--- src/rtl/mem_access_if.sv ---
`default_nettype none
// ============================================================================
//  Module      : mem_access_if
//  Description : Pipeline control word shared by the rvga stages, plus the
//                data-memory req/ack bus between the memory stage and the
//                data memory.
//  Ports       : master modport (memory stage) drives dmem_req, dmem_we,
//                dmem_addr, dmem_wdata, dmem_be and samples dmem_rdata,
//                dmem_ack. The slave modport (data memory) is the mirror.
//  Revision    : 1.0 - initial release
// ============================================================================

// Control word carried between pipeline stages. For memory operations
// rd_data holds the effective byte address produced by execute.
typedef struct packed {
    logic [31:0] pc;
    logic [4:0]  rd_addr;
    logic        rd_we;
    logic [31:0] rd_data;
    logic [31:0] rs2_data;
    logic        mem_read;
    logic        mem_write;
    logic [1:0]  mem_size;      // 0 = byte, 1 = half, 2 = word
    logic        mem_unsigned;
} rvga_cword;

interface mem_access_if #(
    parameter int ADDR_W = 32,
    parameter int DATA_W = 32
);
    logic              dmem_req;
    logic              dmem_we;
    logic [ADDR_W-1:0] dmem_addr;
    logic [DATA_W-1:0] dmem_wdata;
    logic [3:0]        dmem_be;
    logic [DATA_W-1:0] dmem_rdata;
    logic              dmem_ack;

    modport master (
        output dmem_req,
        output dmem_we,
        output dmem_addr,
        output dmem_wdata,
        output dmem_be,
        input  dmem_rdata,
        input  dmem_ack
    );

    modport slave (
        input  dmem_req,
        input  dmem_we,
        input  dmem_addr,
        input  dmem_wdata,
        input  dmem_be,
        output dmem_rdata,
        output dmem_ack
    );
endinterface

`default_nettype wire

--- src/rtl/mem_access.sv ---
`default_nettype none
// ============================================================================
//  Module      : mem_access
//  Description : Memory stage of the rvga pipeline. Turns ex_mem_cword into
//                mem_wb_cword; loads/stores go to data memory over a req/ack
//                handshake, load data is lane-selected and extended.
//                Non-memory control words pass through with 1 cycle latency.
//  Ports       : clk, rst_n (async, active low)
//                ex_mem_cword  - control word from execute (held while stalled)
//                mem_stall     - stall to upstream while an access is pending
//                mem_wb_cword  - control word to writeback (0 = bubble)
//                dmem          - data-memory bus (master side)
//                misalign_err  - 1-cycle pulse, misaligned access dropped
//                bus_err       - 1-cycle pulse, access aborted on timeout
//  Revision    : 1.0 - initial release
// ============================================================================
module mem_access #(
    parameter int ADDR_W      = 32,
    parameter int DATA_W      = 32,
    parameter int TIMEOUT_CYC = 64
) (
    input  wire logic      clk,
    input  wire logic      rst_n,
    input  wire rvga_cword ex_mem_cword,
    output logic           mem_stall,
    output rvga_cword      mem_wb_cword,
    mem_access_if.master   dmem,
    output logic           misalign_err,
    output logic           bus_err
);

    localparam int             CNT_W      = $clog2(TIMEOUT_CYC + 1);
    localparam logic [CNT_W-1:0] C_CNT_LAST = CNT_W'(TIMEOUT_CYC - 1);

    typedef enum logic [0:0] {
        S_IDLE = 1'b0,
        S_BUSY = 1'b1
    } state_t;

    state_t            state_q, state_d;
    rvga_cword         op_q, op_d;        // control word of the access in flight
    rvga_cword         wb_q, wb_d;
    logic [CNT_W-1:0]  cnt_q, cnt_d;
    logic              we_q, we_d;
    logic [ADDR_W-1:0] addr_q, addr_d;
    logic [DATA_W-1:0] wdata_q, wdata_d;
    logic [3:0]        be_q, be_d;
    logic              mis_q, mis_d;
    logic              berr_q, berr_d;

    // ------------------------------------------------------------------
    // Decode of the incoming control word
    // ------------------------------------------------------------------
    logic              w_mem_op;
    logic              w_misaligned;
    logic [ADDR_W-1:0] w_addr;
    logic [1:0]        w_lane;
    logic [DATA_W-1:0] w_st_wdata;
    logic [3:0]        w_st_be;

    assign w_addr   = ex_mem_cword.rd_data[ADDR_W-1:0];
    assign w_lane   = ex_mem_cword.rd_data[1:0];
    assign w_mem_op = ex_mem_cword.mem_read | ex_mem_cword.mem_write;
    assign w_misaligned = ((ex_mem_cword.mem_size == 2'd1) && w_lane[0]) ||
                          ((ex_mem_cword.mem_size == 2'd2) && (w_lane != 2'b00));

    // Store data is replicated across lanes so the memory only needs the
    // byte enables to pick the right bytes.
    always_comb begin
        w_st_wdata = ex_mem_cword.rs2_data;
        w_st_be    = 4'b1111;
        case (ex_mem_cword.mem_size)
            2'd0: begin
                w_st_wdata = {4{ex_mem_cword.rs2_data[7:0]}};
                w_st_be    = 4'b0001 << w_lane;
            end
            2'd1: begin
                w_st_wdata = {2{ex_mem_cword.rs2_data[15:0]}};
                w_st_be    = 4'b0011 << w_lane;
            end
            default: begin
                w_st_wdata = ex_mem_cword.rs2_data;
                w_st_be    = 4'b1111;
            end
        endcase
    end

    // Select the addressed byte/half from the returned word and extend it.
    function automatic logic [31:0] fmt_load(
        input logic [31:0] rdata,
        input logic [1:0]  lane,
        input logic [1:0]  size,
        input logic        is_unsigned
    );
        logic [7:0]  b;
        logic [15:0] h;
        logic [31:0] res;
        b = rdata[{lane, 3'b000} +: 8];
        h = rdata[{lane[1], 4'b0000} +: 16];
        case (size)
            2'd0:    res = is_unsigned ? {24'd0, b} : {{24{b[7]}}, b};
            2'd1:    res = is_unsigned ? {16'd0, h} : {{16{h[15]}}, h};
            default: res = rdata;
        endcase
        return res;
    endfunction

    // ------------------------------------------------------------------
    // Next-state / output logic
    // ------------------------------------------------------------------
    always_comb begin
        state_d   = state_q;
        op_d      = op_q;
        wb_d      = '0;
        cnt_d     = cnt_q;
        we_d      = we_q;
        addr_d    = addr_q;
        wdata_d   = wdata_q;
        be_d      = be_q;
        mis_d     = 1'b0;
        berr_d    = 1'b0;
        mem_stall = 1'b0;

        case (state_q)
            S_IDLE: begin
                if (!w_mem_op) begin
                    wb_d = ex_mem_cword;
                end else if (w_misaligned) begin
                    // Dropped access: no bus traffic, no register write.
                    wb_d         = ex_mem_cword;
                    wb_d.rd_we   = 1'b0;
                    wb_d.rd_data = '0;
                    mis_d        = 1'b1;
                end else begin
                    mem_stall = 1'b1;
                    op_d      = ex_mem_cword;
                    we_d      = ex_mem_cword.mem_write;
                    addr_d    = {w_addr[ADDR_W-1:2], 2'b00};
                    wdata_d   = w_st_wdata;
                    be_d      = ex_mem_cword.mem_write ? w_st_be : 4'b1111;
                    cnt_d     = '0;
                    state_d   = S_BUSY;
                end
            end

            S_BUSY: begin
                if (dmem.dmem_ack) begin
                    // Stall releases in the ack cycle so execute advances on
                    // the same edge that retires the access.
                    wb_d = op_q;
                    if (!op_q.mem_write) begin
                        wb_d.rd_data = fmt_load(dmem.dmem_rdata, op_q.rd_data[1:0],
                                                op_q.mem_size, op_q.mem_unsigned);
                    end
                    state_d = S_IDLE;
                end else if (cnt_q == C_CNT_LAST) begin
                    wb_d       = op_q;
                    wb_d.rd_we = 1'b0;
                    berr_d     = 1'b1;
                    state_d    = S_IDLE;
                end else begin
                    mem_stall = 1'b1;
                    cnt_d     = cnt_q + 1'b1;
                end
            end

            default: begin
                state_d = S_IDLE;
            end
        endcase
    end

    // ------------------------------------------------------------------
    // State registers
    // ------------------------------------------------------------------
    always_ff @(posedge clk or negedge rst_n) begin
        if (!rst_n) begin
            state_q <= S_IDLE;
            op_q    <= '0;
            wb_q    <= '0;
            cnt_q   <= '0;
            we_q    <= 1'b0;
            addr_q  <= '0;
            wdata_q <= '0;
            be_q    <= 4'b0000;
            mis_q   <= 1'b0;
            berr_q  <= 1'b0;
        end else begin
            state_q <= state_d;
            op_q    <= op_d;
            wb_q    <= wb_d;
            cnt_q   <= cnt_d;
            we_q    <= we_d;
            addr_q  <= addr_d;
            wdata_q <= wdata_d;
            be_q    <= be_d;
            mis_q   <= mis_d;
            berr_q  <= berr_d;
        end
    end

    // Request is a pure function of the state register, so an async reset
    // while BUSY removes it immediately.
    assign dmem.dmem_req   = (state_q == S_BUSY);
    assign dmem.dmem_we    = we_q;
    assign dmem.dmem_addr  = addr_q;
    assign dmem.dmem_wdata = wdata_q;
    assign dmem.dmem_be    = be_q;

    assign mem_wb_cword = wb_q;
    assign misalign_err = mis_q;
    assign bus_err      = berr_q;

endmodule

`default_nettype wire

--- src/flat_wrapper.sv ---
// flat-port wrapper written by rule: the top's interface ports become plain ports
module mem_access_flat 
#(
    parameter int ADDR_W      = 32,
    parameter int DATA_W      = 32,
    parameter int TIMEOUT_CYC = 64
)
  (clk, rst_n, ex_mem_cword, mem_stall, mem_wb_cword, misalign_err, bus_err, dmem_dmem_req, dmem_dmem_we, dmem_dmem_addr, dmem_dmem_wdata, dmem_dmem_be, dmem_dmem_rdata, dmem_dmem_ack);
  mem_access_if #(.ADDR_W(ADDR_W), .DATA_W(DATA_W)) dmem_i ();
  input  wire logic clk;
  input  wire logic rst_n;
  input  wire rvga_cword ex_mem_cword;
  output logic mem_stall;
  output rvga_cword mem_wb_cword;
  output logic misalign_err;
  output logic bus_err;
  output wire logic [$bits(dmem_i.dmem_req)-1:0] dmem_dmem_req;
  output wire logic [$bits(dmem_i.dmem_we)-1:0] dmem_dmem_we;
  output wire logic [$bits(dmem_i.dmem_addr)-1:0] dmem_dmem_addr;
  output wire logic [$bits(dmem_i.dmem_wdata)-1:0] dmem_dmem_wdata;
  output wire logic [$bits(dmem_i.dmem_be)-1:0] dmem_dmem_be;
  input wire logic [$bits(dmem_i.dmem_rdata)-1:0] dmem_dmem_rdata;
  input wire logic [$bits(dmem_i.dmem_ack)-1:0] dmem_dmem_ack;
  assign dmem_dmem_req = dmem_i.dmem_req;
  assign dmem_dmem_we = dmem_i.dmem_we;
  assign dmem_dmem_addr = dmem_i.dmem_addr;
  assign dmem_dmem_wdata = dmem_i.dmem_wdata;
  assign dmem_dmem_be = dmem_i.dmem_be;
  assign dmem_i.dmem_rdata = dmem_dmem_rdata;
  assign dmem_i.dmem_ack = dmem_dmem_ack;
  mem_access #(.ADDR_W(ADDR_W), .DATA_W(DATA_W), .TIMEOUT_CYC(TIMEOUT_CYC)) u_core (.clk(clk), .rst_n(rst_n), .ex_mem_cword(ex_mem_cword), .mem_stall(mem_stall), .mem_wb_cword(mem_wb_cword), .dmem(dmem_i), .misalign_err(misalign_err), .bus_err(bus_err));
endmodule
--- config.mk ---
export PLATFORM = ihp-sg13g2
export DESIGN_NAME = mem_access_flat
export DESIGN_NICKNAME = d
export VERILOG_FILES = /design/src/rtl/mem_access_if.sv /design/src/rtl/mem_access.sv /design/src/flat_wrapper.sv
export SDC_FILE = /design/constraint.sdc
export NUM_CORES = 1
export LEC_CHECK = 0
export ABC_AREA = 0
export ABC_CLOCK_PERIOD_IN_PS = 2800
export BUFFER_PORTS_ARGS = -buffer_cell sg13g2_buf_4
export CAP_MARGIN = 10
export CORE_MARGIN = 18
export CORE_UTILIZATION = 40
export CTS_CLUSTER_SIZE = 8
export DETAILED_ROUTE_END_ITERATION = 10
export GPL_ROUTABILITY_DRIVEN = 0
export PLACE_DENSITY = 0.65
export SLEW_MARGIN = 20
export SYNTH_ARGS = -nofsm -noshare
export SYNTH_HDL_FRONTEND = slang
export SYNTH_SLANG_ARGS = --single-unit
--- constraint.sdc ---
create_clock -name clk -period 2.8 [get_ports clk]
set_input_delay 0.84 -clock clk [delete_from_list [all_inputs] [get_ports clk]]
set_output_delay 0.84 -clock clk [all_outputs]
set_load 0.01 [all_outputs]
==> reports/qor.yml, run 1 <==
timing:
  min_period_ns: 2.48
  maxSlewHeadroom: 0.799
  hold_violations: 0
  slew_viol_final: 0
  worst_pin_slew_ns: 0.505
  fanout_violations: 0
  final.period_utilization: 0.886
  fmax_mhz: 403
  fin_tns_setup_ns: 0
  rsz0062_at_grt: "no"
  finClkSkew_ns: 0.0117
  postLayoutSetupSlackWorst_ns: 0.319
  finalSetupViolations: 0
setup_path:
  start_kind: "primary input"
  path_class: "in2out"
  r2r_cells: 7
  cp-end-kind: "primary output"
  critPathMaxFanout: 8
  required_ns: 1.96
  cp.arrival_ns: 1.64
  rrSetupSlack_ns: 0.89
clocking:
  path_clk_slew_ns: 0.03
  cts_buffer_depth: 3
  cts_sinks: 252
  cts_tree: "done"
  cts_made_buffers: 41
  cts_setup_buffers: 0
  cts-root-buf: "buf_8"
  htree_levels: 3
  ctsHoldBuffers: 0
  worstSkewPairLatency_ns: 0.29
  cts.repair.resized: 0
power_and_ir_drop:
  total_leakage_power_nw: 1870
  clockPowerShare: 0.235
  p_switching_mw: 2.71
  swShare: 0.218
  power.ir.vdd_worst_mv: 6.09
  power_frac_seq: 0.536
  power_frac_comb: 0.228
  finalPower_mw: 12.4
  p_int_mw: 9.72
  power.density_mw_per_mm2: 447
yosys:
  synth-compound-area-share: 0.0824
  synth_cell_types: 32
  synth_comb_area_leader: "simple AND/OR/NAND/NOR gates"
  synth.cell_area_sq_mm: 0.0219
  synth-simple-area-share: 0.146
  syn_inst: 1082
  synth_seq_cells: 252
  avgSynthCellArea_sq_um: 20.2
  yosys.area_share.xor_xnor: 0.000664
  seq_area_frac_synth: 0.564
  synth_mux_area_frac: 0.134
  ys_warn_count: 1
drt:
  firstDrtPassIters: 4
  vias: 9077
  postRouteAntennaNets: 0
  viasPerCell: 6.20
  drt-wirelength-per-cell_um: 35.5
  totalWireLength_um: 52000
  drt-initial-drc-count: 594
  drc_errors: 0
global_routing:
  grt_first_pass_wirelength_um: 77300
  antenna_found_initial: 0
  grt_pass1_vias: 9812
  grt_max_degree: 9
  grt_usage: 0.0928
  overflow: 0
layout:
  area_growth_syn_to_layout_pct: 27.0
  instances_no_fill: 1464
  antenna_cells: 0
  finalNetCount: 1607
  drive_above_1_share: 0.295
placement:
  dp.cells: 1422
  dp_hpwl_um: 42600
  dp_slack_ns: 0.282
  io_buffer_count: 319
floorplan:
  start_util: 0.407
  die_width_um: 270
  dieHeight_um: 270
  core_area_sq_mm: 0.0538
  rows: 61
  dieArea_sq_mm: 0.0728
  taps: 0
  ios: 322
run_status:
  status: "complete, no violations"
min_path:
  holdPathStages: 2
  hold_path.class: "reg2reg"
flow_run:
  drv_cap: 0
## layer usage
| metal | vias to the layer above | routed length [um] | track usage | part of all wire |
|---|---|---|---|---|
| Metal1 | 4671 | - | - | - |
| Metal2 | 4202 | 25900 | 0.219 | 0.50 |
| Metal3 | 200 | 24700 | 0.157 | 0.48 |
| Metal4 | 4 | 1340 | 0.00100 | 0.026 |
| Metal5 | - | 25 | 0 | 0.00048 |
## metrics by stage
step / instance area (sq um) / util / hold slack (ns)
after floorplan: 21900 / - / 0.243
after global placement: 26100 / 0.485 / 0.259
after detailed placement: 26100 / 0.485 / 0.261
after CTS: 27800 / 0.517 / 0.270
after global routing: 27800 / 0.517 / 0.289
final: 27800 / 0.517 / 0.267
## registers in the layout (all words and copies together) (netlist names)
register,count
u_core.dmem.dmem_wdata,32
u_core.bus_err,1
u_core.mem_wb_cword,107
u_core.misalign_err,1
u_core.cnt_q,7
u_core.dmem.dmem_be,4
u_core.dmem.dmem_req,1
u_core.op_q,99
## worst paths after layout
kind	start	endpoint
setup / recovery	ex_mem_cword[38]	mem_stall
hold / removal	u_core.cnt_q[6]	u_core.cnt_q[6]
setup reg to reg	u_core.cnt_q[0]	u_core.mem_wb_cword[17]
hold reg to reg	u_core.cnt_q[6]	u_core.cnt_q[6]
max in group asynchronous	rst_n	u_core.dmem.dmem_wdata[3]
min in group asynchronous	rst_n	u_core.op_q[86]
## layout by cell type (no fill, tap or decap), drive strengths merged
cell type  count
dfrbpq       252
mux2         157
and4           1
nand4         31
and2          77
a21oi         96
nor2b         19
o21ai         59
xor2           1
nand3         38
nor4           1
buf          506
a21o          13
mux4           2
or2            3
nand2b        20
nor2          85
a221oi        10
nand3b         7
or3            2
and3           5
inv           17
nand2         47
tielo          2
nor3           5
a22oi          8
## cells by family after synthesis
group                     count (synthesis)
DFF                                     252
AOI/OAI and AO/OA                       186
muxes                                   159
and+or+nand+nor                         341
buffers and inverters                   142
other                                     1
xor gates and xnor gates                  1
## area by class of cell
class,instances,area (sq um)
clock buffer,41,1660
fill,2889,26000
sequential,252,12300
tie,2,14.5
clock inverter,1,10.9
inverter,16,87.1
multi-input combinational,687,7950
timing repair buffer,465,5720
## critical path, cell delays in order
cell	delay (ns)
buf_4	0.08
nor2_1	0.09
o21ai_1	0.15
o21ai_1	0.30
buf_4	0.19
## power groups by stage
| stage | clock (mW) | sequential, mW | combinational, mW |
|---|---|---|---|
| global route | 3.09 | 6.76 | 3.08 |
| CTS | 2.96 | 6.68 | 2.87 |
| detailed placement | 0 | 6.69 | 2.87 |
| floorplan | 0 | 6.63 | 1.58 |
| finish | 2.93 | 6.67 | 2.84 |
| global placement | 0 | 6.69 | 2.84 |
## Yosys cell counts, drive strengths merged
cell / instances / share of area
nand3b: 7 / 0.0041
and2: 77 / 0.032
nor3: 5 / 0.0024
nand4: 31 / 0.015
nor2b: 19 / 0.0079
nand2: 47 / 0.016
xor2: 1 / 0.00066
a221oi: 10 / 0.0066
nor4: 1 / 0.0010
nand2b: 20 / 0.0083
a21oi: 96 / 0.040
and3: 5 / 0.0029
a21o: 13 / 0.0075
a22oi: 8 / 0.0040
o21ai: 59 / 0.024
nand3: 38 / 0.016
buf: 126 / 0.068
or2: 3 / 0.0012
mux4: 2 / 0.0035
or3: 2 / 0.0012
dfrbpq: 252 / 0.56
tielo: 1 / 0.00033
mux2: 157 / 0.13
and4: 1 / 0.00066
inv: 16 / 0.0040
nor2: 85 / 0.038
Power figures use the tool's default switching activity.
==> run 2, diff against run 1 <==
Settings changed: CORE_MARGIN 18 to unset.
==> reports/qor.yml, run 2 (synthesis gave the netlist of run 1 again) <==
global_routing:
  grt_first_pass_wirelength_um: 76900  # -0.46%
  overflow: 0  # unchanged
  grt_max_degree: 9  # unchanged
  antenna_found_initial: 0  # unchanged
  grt_usage: 0.0933  # +0.000501
  grt_pass1_vias: 9827  # +0.15%
floorplan:
  rows: 61  # unchanged
  start_util: 0.407  # unchanged
  taps: 0  # unchanged
  dieArea_sq_mm: 0.0723  # -0.74%
  ios: 322  # unchanged
  dieHeight_um: 269  # -0.37%
  core_area_sq_mm: 0.0538  # unchanged
  die_width_um: 269  # -0.37%
timing:
  finalSetupViolations: 0  # unchanged
  worst_pin_slew_ns: 0.522  # +0.0174 ns
  hold_violations: 0  # unchanged
  maxSlewHeadroom: 0.792  # -0.00696
  slew_viol_final: 0  # unchanged
  fanout_violations: 0  # unchanged
  rsz0062_at_grt: "no"
  finClkSkew_ns: 0.00705  # -0.00465 ns
  final.period_utilization: 0.917  # +0.0309
  min_period_ns: 2.57  # +0.0864 ns
  fmax_mhz: 389  # -3.4%
  fin_tns_setup_ns: 0  # unchanged
  postLayoutSetupSlackWorst_ns: 0.232  # -0.0864 ns
run_status:
  status: "complete, no violations"
drt:
  metal2_length_um: 26400  # +2.2%
  drt-wirelength-per-cell_um: 35.6  # +0.32%
  viasPerCell: 6.26  # +0.94%
  totalWireLength_um: 52300  # +0.66%
  vias: 9194  # +1.3%
  dr_wl_metal3_um: 24600  # -0.60%
  drc_errors: 0  # unchanged
  firstDrtPassIters: 7  # +3
  drt-initial-drc-count: 507  # -15%
  postRouteAntennaNets: 0  # unchanged
  wl_metal4_um: 1240  # -8.0%
clocking:
  cts_tree: "done"
  worstSkewPairLatency_ns: 0.29  # about the same
  path_clk_slew_ns: 0.02  # about the same
  cts_setup_buffers: 0  # unchanged
  cts_sinks: 252  # unchanged
  cts_made_buffers: 41  # unchanged
  cts-root-buf: "buf_8"
  cts_buffer_depth: 3  # unchanged
  htree_levels: 3  # unchanged
  cts.repair.resized: 0  # unchanged
  ctsHoldBuffers: 0  # unchanged
setup_path:
  start_kind: "primary input"
  required_ns: 1.96  # about the same
  cp.arrival_ns: 1.73  # +0.09 ns
  r2r_start: "u_core.dmem.dmem_req"
  r2r_cells: 8  # +1
  critPathMaxFanout: 7  # -1
  rrSetupSlack_ns: 0.75  # -0.14 ns
  cp-end-kind: "primary output"
  r2r-end: "u_core.mem_wb_cword[85]"
  path_class: "in2out"
power_and_ir_drop:
  total_leakage_power_nw: 1860  # -0.37%
  finalPower_mw: 12.5  # +0.21%
  power.density_mw_per_mm2: 448  # about the same
  power.ir.vdd_worst_mv: 9.71  # +59%
layout:
  largest_reg_flops: 107  # unchanged
  area_growth_syn_to_layout_pct: 27.2
  fill_cells: 2903  # +0.48%
  finalNetCount: 1612  # +0.31%
  antenna_cells: 0  # unchanged
  most-common-layout-cells: "buf_4, dfrbpq_1, mux2_1, buf_1, a21oi_1"
  finalInstanceArea_sq_mm: 0.0278  # +0.18%
  final_common_cell: "buf_4"
  drive_above_1_share: 0.294  # -0.00100
  instances_no_fill: 1469  # +0.34%
min_path:
  min_to: "u_core.cnt_q[6]"
  hold_path.class: "reg2reg"
  hp-start: "u_core.cnt_q[6]"
  holdPathStages: 2  # unchanged
placement:
  dp_hpwl_um: 42500  # -0.13%
  io_buffer_count: 319  # unchanged
  dp_slack_ns: 0.210  # -0.0714 ns
  placed_area_sq_mm: 0.0262  # +0.19%
  dp.cells: 1427  # +0.35%
flow_run:
  drv_cap: 0  # unchanged
-- run 2: through the flow --
| step | hold slack (ns) | util |
|---|---|---|
| after global routing | 0.297 | 0.518 |
| final | 0.266 | 0.518 |
| after global placement | 0.256 | 0.486 |
| after floorplan | 0.243 | - |
| after CTS | 0.267 | 0.518 |
| after detailed placement | 0.259 | 0.486 |
-- run 2: worst max path at each step --
stage                           startpoint        end  slack (ns)  depth (start not counted)
after detailed placement  ex_mem_cword[38]  mem_stall        0.21                          5
after floorplan            ex_mem_cword[2]  mem_stall        0.46                          7
after global routing      ex_mem_cword[38]  mem_stall        0.13                          5
final                      ex_mem_cword[3]  mem_stall        0.23                          5
after global placement    ex_mem_cword[38]  mem_stall        0.23                          5
after CTS                 ex_mem_cword[38]  mem_stall        0.21                          5
-- run 2: area by class of cell --
class	instances	area, sq um	share of cell area
Inverter	16	87.1	0.00313
Multi-Input combinational cell	687	7950	0.285
Clock inverter	1	10.9	0.000391
Clock buffer	41	1660	0.0598
Timing Repair Buffer	470	5770	0.207
Tie cell	2	14.5	0.000521
Sequential cell	252	12300	0.443
-- run 2: critical path, cell delays in order --
cell	delay, ns
buf_4	0.08
nor2_1	0.08
or2_1	0.13
o21ai_1	0.37
buf_4	0.22
-- run 2: routing by layer --
| metal | up-vias | share of wire | GRT usage |
|---|---|---|---|
| Metal5 | - | 0.0013 | 0 |
| Metal2 | 4326 | 0.51 | 0.222 |
| Metal3 | 187 | 0.47 | 0.157 |
| Metal4 | 5 | 0.024 | 0.00101 |
| Metal1 | 4676 | - | - |
-- run 2: power by group --
group          switching, mW  internal, mW
registers              0.405          6.25
clock network           1.04          1.90
logic                   1.29          1.57
total                   2.73          9.72
==> run 3, diff against run 2 <==
Settings changed: CTS_CLUSTER_DIAMETER set to 80, PLACE_DENSITY 0.65 to unset, PLACE_DENSITY_LB_ADDON set to 0.12.
==> reports/qor.yml, run 3 (synthesis gave the netlist of run 1 again) <==
run_status:
  status: "complete, no violations"
floorplan:
  dieHeight_um: 269  # unchanged
  die_width_um: 269  # unchanged
  ios: 322  # unchanged
  dieArea_sq_mm: 0.0723  # unchanged
  rows: 61  # unchanged
  core_area_sq_mm: 0.0538  # unchanged
  start_util: 0.407  # unchanged
  taps: 0  # unchanged
drt:
  drt-initial-drc-count: 435  # -14%
  wl_metal4_um: 837  # -32%
  vias: 8997  # -2.1%
  metal2_length_um: 26700  # +1.1%
  dr_wl_metal3_um: 24300  # -0.97%
  firstDrtPassIters: 5  # -2
  drc_errors: 0  # unchanged
  postRouteAntennaNets: 0  # unchanged
  totalWireLength_um: 51900  # -0.78%
  viasPerCell: 6.11  # -2.4%
  drt-wirelength-per-cell_um: 35.2  # -1.0%
power_and_ir_drop:
  clockPowerShare: 0.280  # +0.044
  finalPower_mw: 13.2  # +5.7%
  p_int_mw: 10.4  # +6.6%
  power_frac_comb: 0.215  # -0.015
  power.ir.vdd_worst_mv: 4.67  # -52%
  total_leakage_power_nw: 1840  # -0.85%
  p_switching_mw: 2.81  # +2.7%
  power_frac_seq: 0.505  # -0.029
  power.density_mw_per_mm2: 464  # +3.8%
  swShare: 0.213  # -0.00635
setup_path:
  cp_slowest_stage_delay_ns: 0.18  # -0.19 ns
  start_kind: "primary input"
  critPathMaxFanout: 8  # +1
  path_class: "in2out"
  crit_chain: "buf_4 > nor2b_1 > o21ai_1 > o21ai_1 > buf_4"
  critPathSlowestCell: "o21ai_1"
  required_ns: 1.96  # about the same
  cp-end-kind: "primary output"
  cp.arrival_ns: 1.59  # -0.14 ns
timing:
  min_period_ns: 2.43  # -0.138 ns
  final.period_utilization: 0.868  # -0.0495
  hold_violations: 0  # unchanged
  fin_tns_setup_ns: 0  # unchanged
  finalSetupViolations: 0  # unchanged
  finClkSkew_ns: 0.0143  # +0.00725 ns
  rsz0062_at_grt: "no"
  maxSlewHeadroom: 0.775  # -0.0168
  fmax_mhz: 412  # +5.7%
  slew_viol_final: 0  # unchanged
  worst_pin_slew_ns: 0.564  # +0.0422 ns
  fanout_violations: 0  # unchanged
layout:
  area_growth_syn_to_layout_pct: 29.7
  largest_reg_flops: 107  # unchanged
  drive_above_1_share: 0.309  # +0.0148
  final_common_cell: "buf_4"
  most-common-layout-cells: "buf_4, dfrbpq_1, mux2_1, buf_1, a21oi_1"
  fill_cells: 2875  # -0.96%
  antenna_cells: 0  # unchanged
  finalNetCount: 1604  # -0.50%
  finalCoreUtilization: 0.527  # +0.00981
  instances_no_fill: 1473  # +0.27%
clocking:
  path_clk_slew_ns: 0.02  # about the same
  ctsHoldBuffers: 0  # unchanged
  cts.repair.resized: 0  # unchanged
  cts_tree: "done"
  worstSkewPairLatency_ns: 0.31  # +0.02 ns
  cts_made_buffers: 44  # +7.3%
  cts_buffer_depth: 3  # unchanged
  cts-root-buf: "buf_8"
  cts_setup_buffers: 0  # unchanged
  htree_levels: 3  # unchanged
  cts_sinks: 252  # unchanged
global_routing:
  overflow: 0  # unchanged
  grt_usage: 0.0928  # -0.000474
  grt_max_degree: 9  # unchanged
  antenna_found_initial: 0  # unchanged
  grt_first_pass_wirelength_um: 76700  # -0.28%
  grt_pass1_vias: 9862  # +0.36%
min_path:
  hold_path.class: "reg2reg"
placement:
  dp_hpwl_um: 42200  # -0.75%
  io_buffer_count: 319  # unchanged
  dp.cells: 1416  # -0.77%
flow_run:
  drv_cap: 0  # unchanged
-- run 3: through the flow --
| stage | hold WS (ns) | cell area [sq um] | setup slack [ns] |
|---|---|---|---|
| 6_report | 0.265 | 28400 | 0.371 |
| 5_1_grt | 0.286 | 28400 | 0.305 |
| 4_1_cts | 0.268 | 28400 | 0.348 |
| 3_5_place_dp | 0.259 | 26100 | 0.353 |
| 3_3_place_gp | 0.258 | 26100 | 0.350 |
| 2_1_floorplan | 0.243 | 21900 | 0.464 |
-- run 3: worst max-delay path, delay by kind of cell --
family	cells	cell delay, ns
buffers and inverters	2	0.26
AOI/OAI and AO/OA	2	0.34
and+or+nand+nor	1	0.15
-- run 3: worst paths after layout --
path / from / endpoint / depth (start not counted) / slack (ns)
max: dmem_dmem_ack / mem_stall / 5 / 0.37
min: u_core.cnt_q[6] / u_core.cnt_q[6] / 2 / 0.26
max reg2reg: u_core.cnt_q[0] / u_core.mem_wb_cword[33] / 7 / 0.98
min reg2reg: u_core.cnt_q[6] / u_core.cnt_q[6] / 2 / 0.26
max in group asynchronous: rst_n / u_core.mem_wb_cword[91] / 4 / 1.33
min in group asynchronous: rst_n / u_core.mem_wb_cword[23] / 1 / 0.75
-- run 3: layout make-up --
| class | count | area, sq um | share of cell area |
|---|---|---|---|
| Multi-Input combinational cell | 687 | 7950 | 0.280 |
| Inverter | 16 | 87.1 | 0.00307 |
| Clock buffer | 56 | 2240 | 0.0788 |
| Timing Repair Buffer | 459 | 5730 | 0.202 |
| Clock inverter | 1 | 7.26 | 0.000256 |
| Sequential cell | 252 | 12300 | 0.435 |
| Tie cell | 2 | 14.5 | 0.000512 |
-- run 3: power groups by stage --
stage / registers [mW] / clock network (mW) / logic, mW
after floorplan: 6.63 / 0 / 1.58
after global placement: 6.69 / 0 / 2.86
after detailed placement: 6.69 / 0 / 2.87
after CTS: 6.67 / 3.72 / 2.88
after global routing: 6.75 / 3.86 / 3.08
final: 6.66 / 3.68 / 2.83
-- run 3: metal layers --
| metal | GRT usage | up-vias | part of all wire |
|---|---|---|---|
| Metal1 | - | 4670 | - |
| Metal2 | 0.221 | 4198 | 0.52 |
| Metal3 | 0.155 | 127 | 0.47 |
| Metal4 | 0.000952 | 2 | 0.016 |
| Metal5 | 0 | - | 0.000039 |
